**config.mk**
```make
export PLATFORM = asap7
export DESIGN_NAME = muldiv_ctrl
export DESIGN_NICKNAME = d
export VERILOG_FILES = /design/src/rtl/cpu_pkg.sv /design/src/rtl/div_iter.sv /design/src/rtl/muldiv_ctrl.sv
export SDC_FILE = /design/constraint.sdc
export NUM_CORES = 2
export LEC_CHECK = 0
export BUFFER_PORTS_ARGS = -buffer_cell BUFx4_ASAP7_75t_R
export CORE_MARGIN = 1.2
export CORE_UTILIZATION = 47
export CORNER = WC
export CTS_CLUSTER_DIAMETER = 50
export DETAILED_ROUTE_END_ITERATION = 12
export PLACE_DENSITY_LB_ADDON = 0.15
export SLEW_MARGIN = 10
export SYNTH_ARGS = -nofsm -noshare
export SYNTH_HDL_FRONTEND = slang
export SYNTH_SLANG_ARGS = --single-unit
```
**constraint.sdc**
```tcl
# times in ps, capacitances in fF
create_clock -name clk -period 3060 [get_ports clk]
set_input_delay 153 -clock clk [delete_from_list [all_inputs] [get_ports clk]]
set_output_delay 153 -clock clk [all_outputs]
set_load 1 [all_outputs]
```
**src/rtl/cpu_pkg.sv**
```systemverilog
// Shared CPU definitions: HI/LO-class operation codes plus the multiply/divide
// unit's state encoding, result kinds and iteration count.
package cpu_pkg;

    localparam int DIV_CYCLES = 32;

    typedef enum logic [3:0] {
        OP_MULT  = 4'd0,
        OP_MULTU = 4'd1,
        OP_DIV   = 4'd2,
        OP_DIVU  = 4'd3,
        OP_MUL   = 4'd4,
        OP_MTHI  = 4'd5,
        OP_MTLO  = 4'd6,
        OP_MADD  = 4'd7,
        OP_MADDU = 4'd8,
        OP_MSUB  = 4'd9,
        OP_MSUBU = 4'd10
    } operation_t;

    typedef enum logic [2:0] {
        ST_IDLE,
        ST_MUL,
        ST_ACC,
        ST_DIV,
        ST_DONE
    } muldiv_state_t;

    // What the completing cycle does with HI/LO and resp_data.
    typedef enum logic [2:0] {
        RES_PROD,
        RES_GPR,
        RES_ACC,
        RES_DIV,
        RES_DIVZ,
        RES_HI,
        RES_LO,
        RES_ILL
    } res_kind_t;

    function automatic logic op_is_signed(input operation_t op);
        return op inside {OP_MULT, OP_DIV, OP_MUL, OP_MADD, OP_MSUB};
    endfunction

endpackage

```
**src/rtl/div_iter.sv**
```systemverilog
// Radix-2 restoring unsigned divider: start performs the first of DIV_CYCLES
// iterations, done pulses for one cycle once quotient/remainder are final.
module div_iter
    import cpu_pkg::*;
(
    input  logic        clk,
    input  logic        resetn,
    input  logic        start,
    input  logic        abort,
    input  logic [31:0] dividend,
    input  logic [31:0] divisor,
    output logic        done,
    output logic [31:0] quotient,
    output logic [31:0] remainder
);

    logic [5:0]  cnt;
    logic [31:0] dvs;
    logic [31:0] step_dvs;
    logic [63:0] step_src;
    logic [63:0] step_res;
    logic [32:0] shifted;

    assign step_dvs = start ? divisor : dvs;
    assign step_src = start ? {32'd0, dividend} : {remainder, quotient};

    always_comb begin
        shifted  = {step_src[63:32], step_src[31]};
        step_res = {shifted[31:0], step_src[30:0], 1'b0};
        if (shifted >= {1'b0, step_dvs}) begin
            step_res = {shifted[31:0] - step_dvs, step_src[30:0], 1'b1};
        end
    end

    always_ff @(posedge clk or negedge resetn) begin
        if (!resetn) begin
            cnt       <= '0;
            done      <= 1'b0;
            dvs       <= '0;
            quotient  <= '0;
            remainder <= '0;
        end else if (abort) begin
            cnt  <= '0;
            done <= 1'b0;
        end else if (start) begin
            dvs                   <= divisor;
            {remainder, quotient} <= step_res;
            cnt                   <= 6'(DIV_CYCLES - 1);
            done                  <= 1'b0;
        end else if (cnt != 6'd0) begin
            {remainder, quotient} <= step_res;
            cnt                   <= cnt - 6'd1;
            done                  <= (cnt == 6'd1);
        end else begin
            done <= 1'b0;
        end
    end

endmodule

```
**src/rtl/muldiv_ctrl.sv**
```systemverilog
// HI/LO multiply/divide controller. Define MULDIV_ACC_EN to execute
// MADD/MADDU/MSUB/MSUBU; otherwise they complete as illegal operations.
module muldiv_ctrl
    import cpu_pkg::*;
#(
    parameter int MUL_LAT = 2
) (
    input  logic        clk,
    input  logic        resetn,
    input  logic        req_valid,
    output logic        req_ready,
    input  operation_t  req_op,
    input  logic [31:0] req_a,
    input  logic [31:0] req_b,
    input  logic        flush,
    output logic        resp_valid,
    output logic [31:0] resp_data,
    output logic        resp_illegal,
    output logic [31:0] hi,
    output logic [31:0] lo,
    output logic        busy
);

    muldiv_state_t state;
    muldiv_state_t first_d;
    res_kind_t     kind_q;
    res_kind_t     kind_d;
    logic [1:0]    mul_cnt;
    logic          accept;
    logic          req_sgn;
    logic [31:0]   a_r;
    logic [31:0]   b_r;
    logic          sgn_r;
    logic          neg_q;
    logic          neg_r;
    logic [31:0]   dvd_abs;
    logic [31:0]   dvs_abs;
    logic          div_start;
    logic          div_done;
    logic [31:0]   div_quo;
    logic [31:0]   div_rem;
    logic signed [32:0] mul_a;
    logic signed [32:0] mul_b;
    logic [63:0]   mul_comb;
    logic [63:0]   mul_final;
`ifdef MULDIV_ACC_EN
    logic          sub_r;
    logic [63:0]   acc_q;
`endif

    assign accept  = req_valid && req_ready && !flush;
    assign req_sgn = op_is_signed(req_op);
    assign dvd_abs = (req_sgn && req_a[31]) ? -req_a : req_a;
    assign dvs_abs = (req_sgn && req_b[31]) ? -req_b : req_b;

    // NOTE: every always_comb output is given a default first so no latch is inferred.
    always_comb begin
        kind_d = RES_ILL;
        case (req_op)
            OP_MULT, OP_MULTU: kind_d = RES_PROD;
            OP_MUL:            kind_d = RES_GPR;
            OP_DIV, OP_DIVU:   kind_d = (req_b == '0) ? RES_DIVZ : RES_DIV;
            OP_MTHI:           kind_d = RES_HI;
            OP_MTLO:           kind_d = RES_LO;
`ifdef MULDIV_ACC_EN
            OP_MADD, OP_MADDU, OP_MSUB, OP_MSUBU: kind_d = RES_ACC;
`endif
            default:           kind_d = RES_ILL;
        endcase

        first_d = ST_DONE;
        case (kind_d)
            RES_PROD, RES_GPR: first_d = (MUL_LAT == 1) ? ST_DONE : ST_MUL;
`ifdef MULDIV_ACC_EN
            RES_ACC:           first_d = (MUL_LAT == 1) ? ST_ACC : ST_MUL;
`endif
            RES_DIV:           first_d = ST_DIV;
            default:           first_d = ST_DONE;
        endcase
    end

    assign div_start = accept && (kind_d == RES_DIV);

    div_iter u_div (
        .clk       (clk),
        .resetn    (resetn),
        .start     (div_start),
        .abort     (flush),
        .dividend  (dvd_abs),
        .divisor   (dvs_abs),
        .done      (div_done),
        .quotient  (div_quo),
        .remainder (div_rem)
    );

    // Operands are held for the whole operation, so the pipeline simply refills.
    assign mul_a    = {sgn_r & a_r[31], a_r};
    assign mul_b    = {sgn_r & b_r[31], b_r};
    assign mul_comb = 64'(mul_a) * 64'(mul_b);

    generate
        if (MUL_LAT > 1) begin : g_pipe
            logic [63:0] pipe [MUL_LAT-1];
            always_ff @(posedge clk) begin
                pipe[0] <= mul_comb;
                for (int i = 1; i < MUL_LAT - 1; i++) pipe[i] <= pipe[i-1];
            end
            assign mul_final = pipe[MUL_LAT-2];
        end else begin : g_comb
            assign mul_final = mul_comb;
        end
    endgenerate

    // NOTE: operand and accumulator registers carry no reset; they are always loaded before use.
    always_ff @(posedge clk) begin
        if (accept) begin
            a_r   <= req_a;
            b_r   <= req_b;
            sgn_r <= req_sgn;
            neg_q <= req_sgn && (req_a[31] ^ req_b[31]);
            neg_r <= req_sgn && req_a[31];
`ifdef MULDIV_ACC_EN
            sub_r <= req_op inside {OP_MSUB, OP_MSUBU};
`endif
        end
`ifdef MULDIV_ACC_EN
        if (state == ST_ACC) acc_q <= sub_r ? {hi, lo} - mul_final : {hi, lo} + mul_final;
`endif
    end

    always_ff @(posedge clk or negedge resetn) begin
        if (!resetn) begin
            state        <= ST_IDLE;
            kind_q       <= RES_ILL;
            mul_cnt      <= '0;
            hi           <= '0;
            lo           <= '0;
            resp_valid   <= 1'b0;
            resp_data    <= '0;
            resp_illegal <= 1'b0;
            busy         <= 1'b0;
            req_ready    <= 1'b1;
        end else begin
            resp_valid   <= 1'b0;
            resp_data    <= '0;
            resp_illegal <= 1'b0;
            case (state)
                ST_IDLE: begin
                    if (accept) begin
                        state     <= first_d;
                        kind_q    <= kind_d;
                        mul_cnt   <= 2'(MUL_LAT - 2);
                        busy      <= 1'b1;
                        req_ready <= 1'b0;
                    end
                end
                ST_MUL: begin
                    if (flush) begin
                        state     <= ST_IDLE;
                        busy      <= 1'b0;
                        req_ready <= 1'b1;
                    end else if (mul_cnt == 2'd0) begin
`ifdef MULDIV_ACC_EN
                        state <= (kind_q == RES_ACC) ? ST_ACC : ST_DONE;
`else
                        state <= ST_DONE;
`endif
                    end else begin
                        mul_cnt <= mul_cnt - 2'd1;
                    end
                end
`ifdef MULDIV_ACC_EN
                ST_ACC: begin
                    if (flush) begin
                        state     <= ST_IDLE;
                        busy      <= 1'b0;
                        req_ready <= 1'b1;
                    end else begin
                        state <= ST_DONE;
                    end
                end
`endif
                ST_DIV: begin
                    if (flush) begin
                        state     <= ST_IDLE;
                        busy      <= 1'b0;
                        req_ready <= 1'b1;
                    end else if (div_done) begin
                        state <= ST_DONE;
                    end
                end
                ST_DONE: begin
                    // A flush arriving now is too late: the result still retires.
                    resp_valid   <= 1'b1;
                    resp_illegal <= (kind_q == RES_ILL);
                    if (kind_q == RES_GPR) resp_data <= mul_final[31:0];
                    case (kind_q)
                        RES_PROD: {hi, lo} <= mul_final;
                        RES_DIV: begin
                            lo <= neg_q ? -div_quo : div_quo;
                            hi <= neg_r ? -div_rem : div_rem;
                        end
                        RES_DIVZ: begin
                            hi <= a_r;
                            lo <= '1;
                        end
                        RES_HI: hi <= a_r;
                        RES_LO: lo <= a_r;
`ifdef MULDIV_ACC_EN
                        RES_ACC: {hi, lo} <= acc_q;
`endif
                        default: ;
                    endcase
                    state     <= ST_IDLE;
                    busy      <= 1'b0;
                    req_ready <= 1'b1;
                end
                default: begin
                    state     <= ST_IDLE;
                    busy      <= 1'b0;
                    req_ready <= 1'b1;
                end
            endcase
        end
    end

endmodule

```
**asap7_excerpts/config.mk**
```make
# Excerpt of asap7/config.mk
# The design's config.mk overrides what is set with ?=.
export DONT_USE_CELLS          = *x1p*_ASAP7* *xp*_ASAP7*
export DONT_USE_CELLS          += SDF* ICG*
export IO_PLACER_H             ?= M4
export IO_PLACER_V             ?= M5
export PLACE_DENSITY ?= 0.60
export MIN_ROUTING_LAYER       ?= M2
export MIN_CLK_ROUTING_LAYER   ?= M4
export MAX_ROUTING_LAYER       ?= M7
```
**asap7_excerpts/tech.lef**
```lef
# Excerpt of asap7/lef/asap7_tech_1x_201209.lef
LAYER M1
  TYPE ROUTING ;
  DIRECTION VERTICAL ;
  PITCH 0.036 ;
  WIDTH 0.018 ;
END M1
LAYER M2
  TYPE ROUTING ;
  DIRECTION HORIZONTAL ;
  WIDTH 0.018 ;
  PITCH 0.045 0.036 ;
END M2
LAYER M3
  TYPE ROUTING ;
  DIRECTION VERTICAL ;
  PITCH 0.036 ;
  WIDTH 0.018 ;
END M3
LAYER M4
  TYPE ROUTING ;
  DIRECTION HORIZONTAL ;
  PITCH 0.048 ;
  WIDTH 0.024 ;
END M4
LAYER M5
  TYPE ROUTING ;
  DIRECTION VERTICAL ;
  PITCH 0.048 ;
  WIDTH 0.024 ;
END M5
LAYER M6
  TYPE ROUTING ;
  DIRECTION HORIZONTAL ;
  PITCH 0.064 ;
  WIDTH 0.032 ;
END M6
LAYER M7
  TYPE ROUTING ;
  DIRECTION VERTICAL ;
  PITCH 0.064 ;
  WIDTH 0.032 ;
  TYPE ROUTING ;
  DIRECTION VERTICAL ;
END M7
# Excerpt of asap7/lef/asap7sc7p5t_28_R_1x_220121a.lef
SITE asap7sc7p5t
  CLASS CORE ;
  SIZE 0.054 BY 0.270 ;
END asap7sc7p5t
```
**asap7_excerpts/setRC.tcl**
```tcl
# Excerpt of asap7/setRC.tcl
# Resistance in kohm and capacitance in fF, per um of wire. Final timing uses extracted values instead.
set_layer_rc -layer M2 -resistance 4.62311E-02 -capacitance 1.84542E-01
set_layer_rc -layer M3 -resistance 3.63251E-02 -capacitance 1.53955E-01
set_layer_rc -layer M4 -resistance 2.03083E-02 -capacitance 1.89434E-01
set_layer_rc -layer M5 -resistance 1.93005E-02 -capacitance 1.71593E-01
set_layer_rc -layer M6 -resistance 1.18619E-02 -capacitance 1.76146E-01
set_layer_rc -layer M7 -resistance 1.25311E-02 -capacitance 1.47030E-01
set_wire_rc -signal -resistance 3.23151E-02 -capacitance 1.73323E-01
set_wire_rc -clock -resistance 5.13971E-02 -capacitance 1.44549E-01
```
**asap7_excerpts/cells.lib**
```liberty
/* Parts of the Liberty data used for synthesis and timing (excerpt, values as in the source).
   Cells: for some kinds of gate, the type with the most total area after synthesis. It also covers
   part of the worst setup path after layout. Delay tables are given for some arcs of that path, cut
   to the rows and columns near its slews and loads. Of an arc's conditions, only those that set its
   delay on the path are kept. Further tables are examples, with their first few index points only.
   Units and nominal conditions, the same in each file, are given once. Other cells, attributes and
   tables are omitted. */
/* asap7/lib/NLDM/asap7sc7p5t_INVBUF_RVT_SS_nldm_220122.lib.gz */
library (asap7sc7p5t_INVBUF_RVT_SS_nldm_211120) {
  delay_model : table_lookup;
  capacitive_load_unit (1,ff);
  leakage_power_unit : "1pW";
  time_unit : "1ps";
  voltage_unit : "1V";
  input_threshold_pct_fall : 50;
  input_threshold_pct_rise : 50;
  nom_temperature : 100;
  nom_voltage : 0.63;
  output_threshold_pct_fall : 50;
  output_threshold_pct_rise : 50;
  slew_lower_threshold_pct_fall : 10;
  slew_lower_threshold_pct_rise : 10;
  slew_upper_threshold_pct_fall : 90;
  slew_upper_threshold_pct_rise : 90;
  operating_conditions (PVT_0P63V_100C) {
    process : 1;
    temperature : 100;
    voltage : 0.63;
  }
  lu_table_template (delay_template_7x7_x1) {
    variable_1 : input_net_transition;
    variable_2 : total_output_net_capacitance;
  }
  cell (INVx1_ASAP7_75t_R) {
    area : 0.04374;
    leakage_power () {
      value : 707.158;
    }
    pin (Y) {
      direction : output;
      function : "!A";
      timing () {
        related_pin : "A";
        timing_sense : negative_unate;
        timing_type : combinational;
        cell_rise (delay_template_7x7_x1) {
          index_1 ("20, 40, 80");
          index_2 ("1.44, 2.88, 5.76, 11.52, 23.04, 46.08");
          values ( \
            "20.0288, 29.3156, 47.7034, 84.4857, 158.116, 305.027", \
            "26.8262, 36.9058, 55.3468, 92.0173, 165.379, 312.396", \
            "36.0015, 49.924, 70.5385, 107.323, 180.453, 327.172" \
          );
        }
      }
    }
    pin (A) {
      direction : input;
      capacitance : 0.578766;
    }
  }
}
/* asap7/lib/NLDM/asap7sc7p5t_OA_RVT_SS_nldm_211120.lib.gz */
library (asap7sc7p5t_OA_RVT_SS_nldm_211120) {
  lu_table_template (delay_template_7x7_x1) {
    variable_1 : input_net_transition;
    variable_2 : total_output_net_capacitance;
  }
  cell (OAI21x1_ASAP7_75t_R) {
    area : 0.11664;
    pin (Y) {
      direction : output;
      function : "(!A1 * !A2) + (!B)";
      timing () {
        related_pin : "B";
        timing_sense : negative_unate;
        timing_type : combinational;
        when : "(!A1 * A2)";
        cell_rise (delay_template_7x7_x1) {
          index_1 ("20, 40");
          index_2 ("1.44, 2.88, 5.76");
          values ( \
            "16.0985, 20.9088, 30.3401", \
            "21.4782, 27.9025, 37.7898" \
          );
        }
      }
    }
    pin (A1) {
      direction : input;
      capacitance : 1.02824;
    }
    pin (A2) {
      direction : input;
      capacitance : 0.874367;
    }
    pin (B) {
      direction : input;
      capacitance : 1.16756;
    }
  }
}
/* asap7/lib/NLDM/asap7sc7p5t_SEQ_RVT_SS_nldm_220123.lib */
library (asap7sc7p5t_SEQ_RVT_SS_nldm_220123) {
  lu_table_template (delay_template_7x7) {
    variable_1 : input_net_transition;
    variable_2 : total_output_net_capacitance;
  }
  cell (DFFHQNx2_ASAP7_75t_R) {
    area : 0.30618;
    pin (QN) {
      direction : output;
      function : "IQN";
      timing () {
        related_pin : "CLK";
        timing_sense : non_unate;
        timing_type : rising_edge;
        cell_rise (delay_template_7x7) {
          index_1 ("20, 40");
          index_2 ("5.76, 11.52");
          values ( \
            "107.081, 129.742", \
            "113.881, 136.535" \
          );
        }
      }
    }
    pin (CLK) {
      direction : input;
      capacitance : 0.44817;
    }
    pin (D) {
      direction : input;
      capacitance : 0.52508;
    }
    ff (IQN,IQNN) {
      clocked_on : "CLK";
      next_state : "!D";
    }
  }
}
/* asap7/lib/NLDM/asap7sc7p5t_SIMPLE_RVT_SS_nldm_211120.lib.gz */
library (asap7sc7p5t_SIMPLE_RVT_SS_nldm_211120) {
  lu_table_template (delay_template_7x7_x1) {
    variable_1 : input_net_transition;
    variable_2 : total_output_net_capacitance;
  }
  power_lut_template (power_template_7x7_x1) {
    variable_1 : input_transition_time;
    variable_2 : total_output_net_capacitance;
  }
  cell (AND4x1_ASAP7_75t_R) {
    area : 0.10206;
    pin (Y) {
      direction : output;
      function : "(A * B * C * D)";
      timing () {
        related_pin : "C";
        timing_sense : positive_unate;
        timing_type : combinational;
        cell_rise (delay_template_7x7_x1) {
          index_1 ("10, 20");
          index_2 ("0.72, 1.44");
          values ( \
            "43.8731, 50.4085", \
            "45.9436, 52.4657" \
          );
        }
      }
    }
    pin (A) {
      direction : input;
      capacitance : 0.553061;
    }
    pin (B) {
      direction : input;
      capacitance : 0.510941;
    }
    pin (C) {
      direction : input;
      capacitance : 0.507309;
    }
    pin (D) {
      direction : input;
      capacitance : 0.526481;
    }
  }
  cell (FAx1_ASAP7_75t_R) {
    area : 0.20412;
    leakage_power () {
      value : 2874.07;
    }
    pin (CON) {
      direction : output;
      function : "(!A * !B) + (!A * !CI) + (!B * !CI)";
      timing () {
        related_pin : "A";
        timing_sense : negative_unate;
        timing_type : combinational;
        when : "(B * !CI)";
        cell_rise (delay_template_7x7_x1) {
          index_1 ("40, 80");
          index_2 ("5.76, 11.52");
          values ( \
            "103.844, 177.12", \
            "113.927, 187.63" \
          );
        }
      }
      internal_power () {
        related_pin : "CI";
        when : "(!A * B)";
        rise_power (power_template_7x7_x1) {
          index_1 ("5, 10");
          index_2 ("0.72, 1.44");
          values ( \
            "0.164031, 0.164615", \
            "0.163031, 0.16404" \
          );
        }
      }
    }
    pin (SN) {
      direction : output;
      function : "(A * B * !CI) + (A * !B * CI) + (!A * B * CI) + (!A * !B * !CI)";
    }
    pin (A) {
      direction : input;
      capacitance : 1.68142;
    }
    pin (B) {
      direction : input;
      capacitance : 1.83977;
    }
    pin (CI) {
      direction : input;
      capacitance : 1.3961;
    }
  }
  cell (NOR2x1_ASAP7_75t_R) {
    area : 0.08748;
    leakage_power () {
      value : 1352.53;
    }
    pin (Y) {
      direction : output;
      function : "(!A * !B)";
      internal_power () {
        related_pin : "B";
        rise_power (power_template_7x7_x1) {
          index_1 ("5, 10");
          index_2 ("0.72, 1.44, 2.88");
          values ( \
            "0.179063, 0.181669, 0.1831", \
            "0.174262, 0.177388, 0.180003" \
          );
        }
      }
    }
    pin (A) {
      direction : input;
      capacitance : 0.940205;
    }
    pin (B) {
      direction : input;
      capacitance : 0.955654;
    }
  }
  cell (OR2x2_ASAP7_75t_R) {
    area : 0.08748;
    pin (Y) {
      direction : output;
      function : "(A) + (B)";
      timing () {
        related_pin : "B";
        timing_sense : positive_unate;
        timing_type : combinational;
        cell_rise (delay_template_7x7_x1) {
          index_1 ("160, 320");
          index_2 ("11.52, 23.04, 46.08");
          values ( \
            "97.7173, 134.68, 208.346", \
            "119.657, 156.836, 230.516" \
          );
        }
      }
    }
    pin (A) {
      direction : input;
      capacitance : 0.473034;
    }
    pin (B) {
      direction : input;
      capacitance : 0.486821;
    }
  }
}
```
Word-level counts from Yosys, hierarchy flattened
Memory sizes are Yosys's and may differ from the RTL's. Index checks and enable logic that the tools add are counted.

Output and inout port bits: 100. Register bits: 278. Input bits: 72. Word-level logic and storage cells: 134. Memories kept: 1. Bits in writable memories: 64.

Memories: g_pipe.pipe (depth 1, width 64, read ports 1, clocked after Yosys merged registers in 0, write ports 1, RTL line muldiv_ctrl.sv:103) `logic [63:0] pipe [MUL_LAT-1];`.

Bitwise logic cells: 4. Equal/unequal tests: 26. Add/sub/neg operators: 7. Muxes and demuxes: 42. Order comparisons: 1. Reduce and logical (&&, ||, !) cells: 32. Multiply operators: 1.

Operator list (number): $mux 32 (11); $mux 64 (2); $neg 32->32 (4); $pmux 32 s4 (1); $pmux 32 s3 (1); $mul 33x33->64 (1); $ge 33x32->1 (1); $logic_not 32->1 (1); $sub 32x32->32 (1); $mux 3 (6); $mux 6 (3); $eq 4x3->1 const B (4); $eq 3x3->1 const B (5); $pmux 3 s5 (1); $reduce_and 2->1 (5); $reduce_or 2->1 (5); $eq 3x1->1 const B (3); $eq 3x2->1 const B (3); $logic_not 3->1 (3); $mux 1 (9); $pmux 3 s3 (1); $eq 4x2->1 const B (2); $eq 6x1->1 const B (1); $logic_and 1x1->1 (6); other kinds (25) (33).

Longest topological paths before layout
Depth in word-level cells: 10. Depth in mapped cells: 36.

Hierarchy
From an unflattened synthesis, not the netlist that was laid out.

Cells, all modules: 7620. Area, all modules: 855.511 sq um.

Modules (own cells, without submodules): muldiv_ctrl (instances 1, sequential area each 79.140 sq um, area an instance 731.260 sq um, cells each 6680); div_iter (instances 1, sequential area each 39.045 sq um, area an instance 124.251 sq um, cells each 940).

Worst setup path after synthesis
Ideal clock, no wire load.

Path type: flip-flop to flip-flop. Start: register a_r[31]. End: memory g_pipe.pipe[0][63]. Arrival time: 1735.6 ps. Buffers on the path: 5. Required time: 3051.5 ps. Cell stages (with the launch flop): 33. Setup slack: 1316.0 ps. Library setup time: 8.5 ps. Cells stage by stage: DFFHQNx1 -> BUFx2 -> BUFx2 -> BUFx2 -> NOR2x1 -> FAx1 -> NOR2x1 -> OR3x1 -> OA211x2 -> AO21x1 -> BUFx2 -> INVx1 -> FAx1 -> INVx1 -> FAx1 -> INVx1 -> FAx1 -> INVx1 -> FAx1 -> FAx1 -> XNOR2x2 -> XNOR2x2 -> XNOR2x2 -> XNOR2x2 -> XNOR2x2 -> XNOR2x2 -> XNOR2x2 -> XNOR2x2 -> XNOR2x2 -> OR3x1 -> OA21x2 -> OA211x2 -> BUFx2.

Cells in the longest elaborated chain, start to end: 2.

RTL lines: start, declared (RTL line muldiv_ctrl.sv:31) `logic [31:0] a_r;`; start signal, assigned (RTL line muldiv_ctrl.sv:117) `a_r <= req_a;`; $and 1x1->1 (RTL line muldiv_ctrl.sv:97) `assign mul_a = {sgn_r & a_r[31], a_r};`; $mul 33x33->64 (*) (RTL line muldiv_ctrl.sv:99) `assign mul_comb = 64'(mul_a) * 64'(mul_b);`; via mul_comb[63] (RTL line muldiv_ctrl.sv:44) `logic [63:0] mul_comb;`; end, declared (RTL line muldiv_ctrl.sv:103).

Mark *: on every way through the listed nets, which the timed path passes. The rest lies on a longest branch.

Final worst setup path
Start: register a_r[31]. End: memory g_pipe.pipe[0][62].

The elaborated chain is that of the path after synthesis.

The excerpt's cells in the synthesized netlist
Cells by type: FAx1 (number 1028, area 209.835 sq um); NOR2x1 (number 1189, area 104.014 sq um); INVx1 (number 2054, area 89.842 sq um); OR2x2 (number 180, area 15.746 sq um); OAI21x1 (number 54, area 6.299 sq um); AND4x1 (number 19, area 1.939 sq um); types not in the excerpt (36) (number 2963, area 410.689 sq um); all cells (number 7487, area 838.365 sq um).

Worst setup path after layout, arc by arc
Extracted parasitics: loads include the wires, and delays are computed at the effective capacitance, not at the whole load.

Path type: flip-flop to flip-flop. Launch clock arrival: 133.3 ps.

Arcs: DFFHQNx2 (pins CLK->QN, transitions rise->rise, wire delay to the input 0.0 ps, slew at the input 26.7 ps, load capacitance 11.10 fF, cell delay 129.6 ps, arrival at the output 263.0 ps); BUFx2 (pins A->Y, transitions rise->rise, wire delay to the input 1.1 ps, slew at the input 104.7 ps, load capacitance 25.46 fF, cell delay 124.2 ps, arrival at the output 388.3 ps); OR2x2 (pins B->Y, transitions rise->rise, wire delay to the input 6.8 ps, slew at the input 202.1 ps, load capacitance 12.85 fF, cell delay 106.8 ps, arrival at the output 501.9 ps); NOR2x1 (pins B->Y, transitions rise->fall, wire delay to the input 0.7 ps, slew at the input 103.2 ps, load capacitance 3.34 fF, cell delay 54.5 ps, arrival at the output 557.1 ps); FAx1 (pins A->CON, transitions fall->rise, wire delay to the input 0.2 ps, slew at the input 58.2 ps, load capacitance 6.01 fF, cell delay 110.9 ps, arrival at the output 668.2 ps); NOR2x1 (pins A->Y, transitions rise->fall, wire delay to the input 1.4 ps, slew at the input 203.7 ps, load capacitance 1.40 fF, cell delay 59.4 ps, arrival at the output 729.0 ps); OR3x1 (pins B->Y, transitions fall->fall, wire delay to the input 0.2 ps, slew at the input 59.8 ps, load capacitance 0.56 fF, cell delay 52.4 ps, arrival at the output 781.6 ps); OA211x2 (pins B->Y, transitions fall->fall, wire delay to the input 0.1 ps, slew at the input 18.8 ps, load capacitance 0.69 fF, cell delay 53.9 ps, arrival at the output 835.5 ps); AO21x1 (pins B->Y, transitions fall->fall, wire delay to the input 0.1 ps, slew at the input 20.6 ps, load capacitance 4.35 fF, cell delay 54.7 ps, arrival at the output 890.3 ps); INVx1 (pins A->Y, transitions fall->rise, wire delay to the input 0.6 ps, slew at the input 55.0 ps, load capacitance 15.95 fF, cell delay 124.3 ps, arrival at the output 1015.1 ps); FAx1 (pins B->SN, transitions rise->fall, wire delay to the input 3.2 ps, slew at the input 243.5 ps, load capacitance 0.68 fF, cell delay 107.4 ps, arrival at the output 1125.7 ps); INVx1 (pins A->Y, transitions fall->rise, wire delay to the input 0.0 ps, slew at the input 72.4 ps, load capacitance 1.47 fF, cell delay 34.5 ps, arrival at the output 1160.2 ps); (+6 left out); FAx1 (pins A->SN, transitions rise->fall, wire delay to the input 0.1 ps, slew at the input 35.5 ps, load capacitance 3.98 fF, cell delay 164.3 ps, arrival at the output 1616.8 ps); OR2x2 (pins B->Y, transitions fall->fall, wire delay to the input 0.2 ps, slew at the input 188.9 ps, load capacitance 1.04 fF, cell delay 69.3 ps, arrival at the output 1686.4 ps); MAJx2 (pins C->Y, transitions fall->fall, wire delay to the input 0.1 ps, slew at the input 22.0 ps, load capacitance 1.13 fF, cell delay 44.9 ps, arrival at the output 1731.4 ps); MAJx2 (pins C->Y, transitions fall->fall, wire delay to the input 0.1 ps, slew at the input 22.1 ps, load capacitance 1.05 fF, cell delay 44.6 ps, arrival at the output 1776.2 ps); MAJx2 (pins C->Y, transitions fall->fall, wire delay to the input 0.1 ps, slew at the input 19.9 ps, load capacitance 3.73 fF, cell delay 53.5 ps, arrival at the output 1829.8 ps); MAJx2 (pins C->Y, transitions fall->fall, wire delay to the input 0.4 ps, slew at the input 36.3 ps, load capacitance 1.02 fF, cell delay 48.3 ps, arrival at the output 1878.5 ps); MAJx2 (pins C->Y, transitions fall->fall, wire delay to the input 0.1 ps, slew at the input 22.1 ps, load capacitance 0.99 fF, cell delay 44.4 ps, arrival at the output 1923.0 ps); MAJx2 (pins C->Y, transitions fall->fall, wire delay to the input 0.1 ps, slew at the input 22.2 ps, load capacitance 0.66 fF, cell delay 43.2 ps, arrival at the output 1966.3 ps); AO21x1 (pins B->Y, transitions fall->fall, wire delay to the input 0.0 ps, slew at the input 18.8 ps, load capacitance 1.23 fF, cell delay 37.9 ps, arrival at the output 2004.2 ps); OAI21x1 (pins B->Y, transitions fall->rise, wire delay to the input 0.1 ps, slew at the input 24.6 ps, load capacitance 2.32 fF, cell delay 20.4 ps, arrival at the output 2024.8 ps); OR4x1 (pins D->Y, transitions rise->rise, wire delay to the input 0.2 ps, slew at the input 73.8 ps, load capacitance 0.71 fF, cell delay 40.4 ps, arrival at the output 2065.4 ps); AND4x1 (pins C->Y, transitions rise->rise, wire delay to the input 0.1 ps, slew at the input 17.2 ps, load capacitance 0.99 fF, cell delay 47.7 ps, arrival at the output 2113.2 ps).

Arrival time: 2113.3 ps. Required time: 3177.0 ps. Setup slack: 1063.7 ps.

==> summary.txt <==
Clock network
  • CTS Buf Count: 20
  • CTS hold repair buffers: 0
  • Setup Buffers After CTS: 0
  • Clk buf depth: 3
  • CTS tree: done
  • Worst skew pair latency: 136 ps
  • Clock-pin slew on the worst setup and hold paths: 27 ps
  • Root Driver: BUFx8
  • Clk sinks: 342
  • Post_cts resized: 0
  • CTS H-tree depth: 1

Floorplan
  • Die ar.: 1990 sq um
  • Chip Height: 44.6 microns
  • Core area: 1760 sq um
  • Initial Util: 47.5%
  • Die span in x: 44.6 microns
  • Num rows: 155
  • Boundary pin count: 172

Placed design
  • Routability cong.: 0.619
  • Port bufs: 171
  • Detailed Place HPWL: 16700 microns

Setup path
  • WP data arrival: 2113 ps
  • CP startpoint kind: register
  • Critical-path top delay cell: FAx1
  • Worst setup path class: register to register
  • Critical Path RT: 3177 ps
  • Crit end category: register
  • Largest stage delay on the critical path: 164 ps
  • Worst-path maximum fanout: 27

Drt
  • Final wirelength: 20600 microns
  • Post-DRT Antenna Nets: 0
  • Routed via count: 57500
  • Initial DRT Pass Iterations: 6
  • Top Layer Used: M5
  • Sum of routed wire segments on M2: 8140 microns
  • DR WL M3: 10200 microns
  • Via-per-instance ratio: 7.22
  • Initial DRC count: 1360
  • M4 wire len: 1990 microns
  • DRC Markers: 0
  • Drt wl/cell: 2.59 microns

Synth
  • Main combinational cell family by area after synthesis: adder cells
  • Post-synthesis cell area: 838 sq um
  • Syn_area_per_cell: 0.112 sq um
  • Primary FF master, synth: DFFASRHQNx1
  • Simple-Gate Fraction of Synth Area: 21.6%
  • Area leader, netlist: FAx1
  • Syn Inst Count: 7487
  • Post-synthesis compound-gate area fraction: 11.4%
  • Largest cells by area after synthesis: FAx1 (25%), NOR2x1 (12%), INVx1 (11%)
  • Post-synth ARST share: 61.7%
  • Total of warnings raised by yosys: 1
  • Library cells used by synthesis: 42
  • Adder-cell area share of the yosys netlist: 27.3%
  • FF+latch count, synth: 342
  • Synth top area share: 25.0%
  • XOR/XNOR Fraction of Synth Area: 11.0%
  • Seq/Total Area, Yosys: 14.1%

Final layout
  • Area grow syn2layout: 2.90%
  • Multi-input gate area: 598 sq um
  • Fillers: 9540
  • Reg area: 119 sq um
  • ANT cells: 0
  • Fraction of layout cells with a size suffix above 1: 24.4%
  • Nets@finish: 8659

STA
  • Total negative setup slack: 0 ps
  • Fmax: 0.501 GHz
  • Final setup violation count: 0
  • Worst rel slew slack: 13.7%
  • Final Slew Violations: 0
  • Final min period: 1996 ps
  • Final hold violation count: 0
  • Final Cycle Share: 65.2%
  • RSZ-0062 raised after global routing: false
  • Worst-Margin Slew: 276 ps
  • Clock skew: 16.9 ps

Worst hold path
  • Hold Crit Class: input pin to asynchronous set/reset pin

Global route
  • Tot GR Track Use: 12.4%
  • Vias in the first global route: 54300
  • GR Overflow Total: 0
  • First-pass GRT wire length: 31400 microns
  • Largest net degree at the start of global routing: 85

Flow run
  • Max-cap violations: 0

Run status
  • Outcome: finished clean
==> kinds of logic after synthesis <==
| kind of cell | count (synthesis) |
|---|---|
| xor gates and xnor gates | 576 |
| adders and majority gates | 1173 |
| other | 1 |
| DFF | 342 |
| and+or+nand+nor | 2048 |
| AOI/OAI and AO/OA | 860 |
| buffers and inverters | 2487 |
==> per-stage QoR <==
step	cell area (sq um)	setup slack, ps	hold slack [ps]	utilization, %	std cells
global route	863	997	16.9	48.9	7961
finish	863	1064	18.6	48.9	7961
global placement	854	1080	82.5	48.4	7921
floorplan	848	1316	73.6	-	7697
CTS	862	1071	24.4	48.9	7957
detailed placement	854	1078	82.1	48.4	7921
==> registers in the layout, summed over array words and instances (netlist names) <==
signal	count
b_r	32
sgn_r	1
hi	32
g_pipe.pipe	64
busy	1
u_div.cnt	6
neg_r	1
a_r	32
u_div.done	1
mul_cnt	2
resp_data	32
lo	32
u_div.remainder	32
state	3
u_div.quotient	32
resp_valid	1
kind_q	3
neg_q	1
resp_illegal	1
u_div.dvs	32
req_ready	1
==> layout by cell type (no fill, tap or decap), types with 18 or more instances in the layout <==
cell type and count:
INVx1 2052, NOR2x1 1189, FAx1 1028, XNOR2x2 378
AO21x1 230, DFFASRHQNx1 211, TIEHIx1 211, XOR2x2 198
NAND2x1 190, OR2x2 180, BUFx4 170, OA21x2 167
OA211x2 165, AND2x2 159, OR3x1 154, MAJx2 145
AOI21x1 129, AND3x1 95, DFFHQNx1 65, DFFHQNx2 61
OA22x2 57, BUFx2 55, OAI21x1 54, OR4x1 30
BUFx3 25, BUFx5 22, AND4x1 19, BUFx16f 18
==> cells in the mapped netlist (54+ instances only) <==
cell type       n
XOR2x2        198
BUFx2         420
AND2x2        159
INVx1        2054
NOR2x1       1189
OR3x1         154
AND3x1         95
OA21x2        167
OAI21x1        54
OA22x2         57
FAx1         1028
DFFHQNx1      131
OA211x2       165
MAJx2         145
AO21x1        233
DFFASRHQNx1   211
OR2x2         180
XNOR2x2       378
AOI21x1       129
NAND2x1       190
==> layout make-up <==
cell class              instances  area share (%)
multi-input cells            4657            69.4
well taps                     388            1.31
repair buffers                273            3.08
tie cells                     211            1.07
inverters                    2054            10.4
clock buffers                  29           0.838
flip-flops and latches        342            13.8
clock inverters                 7          0.0997
==> critical path, delay by kind of cell (launching register included) <==
kind,cells,cell delay [ps]
fa+ha+maj,12,862
simple gates,7,431
buf+inv,6,374
compound gates,4,167
flops,1,130
==> layer usage <==
metal / global-route usage (%) / up-vias
M6: 0 / 0
M3: 25.5 / 3416
M1: - / 19600
M5: 0.952 / 0
M4: 2.10 / 185
M2: 31.6 / 34300
M7: 0 / -
==> worst paths after layout <==
kind	from	end	slack (ps)	depth (start not counted)
min	resetn	lo[23]	19	1
min reg2reg	g_pipe.pipe[0][14]	resp_data[14]	77	1
min in group clk	req_a[3]	a_r[3]	68	2
max in group asynchronous	resetn	hi[20]	2667	3
max	a_r[31]	g_pipe.pipe[0][62]	1064	29
max reg2reg	a_r[31]	g_pipe.pipe[0][62]	1064	29
Power is left out: the tool's default activity adds up to more than one toggle a clock period on the data nets, which glitch-free logic cannot reach.
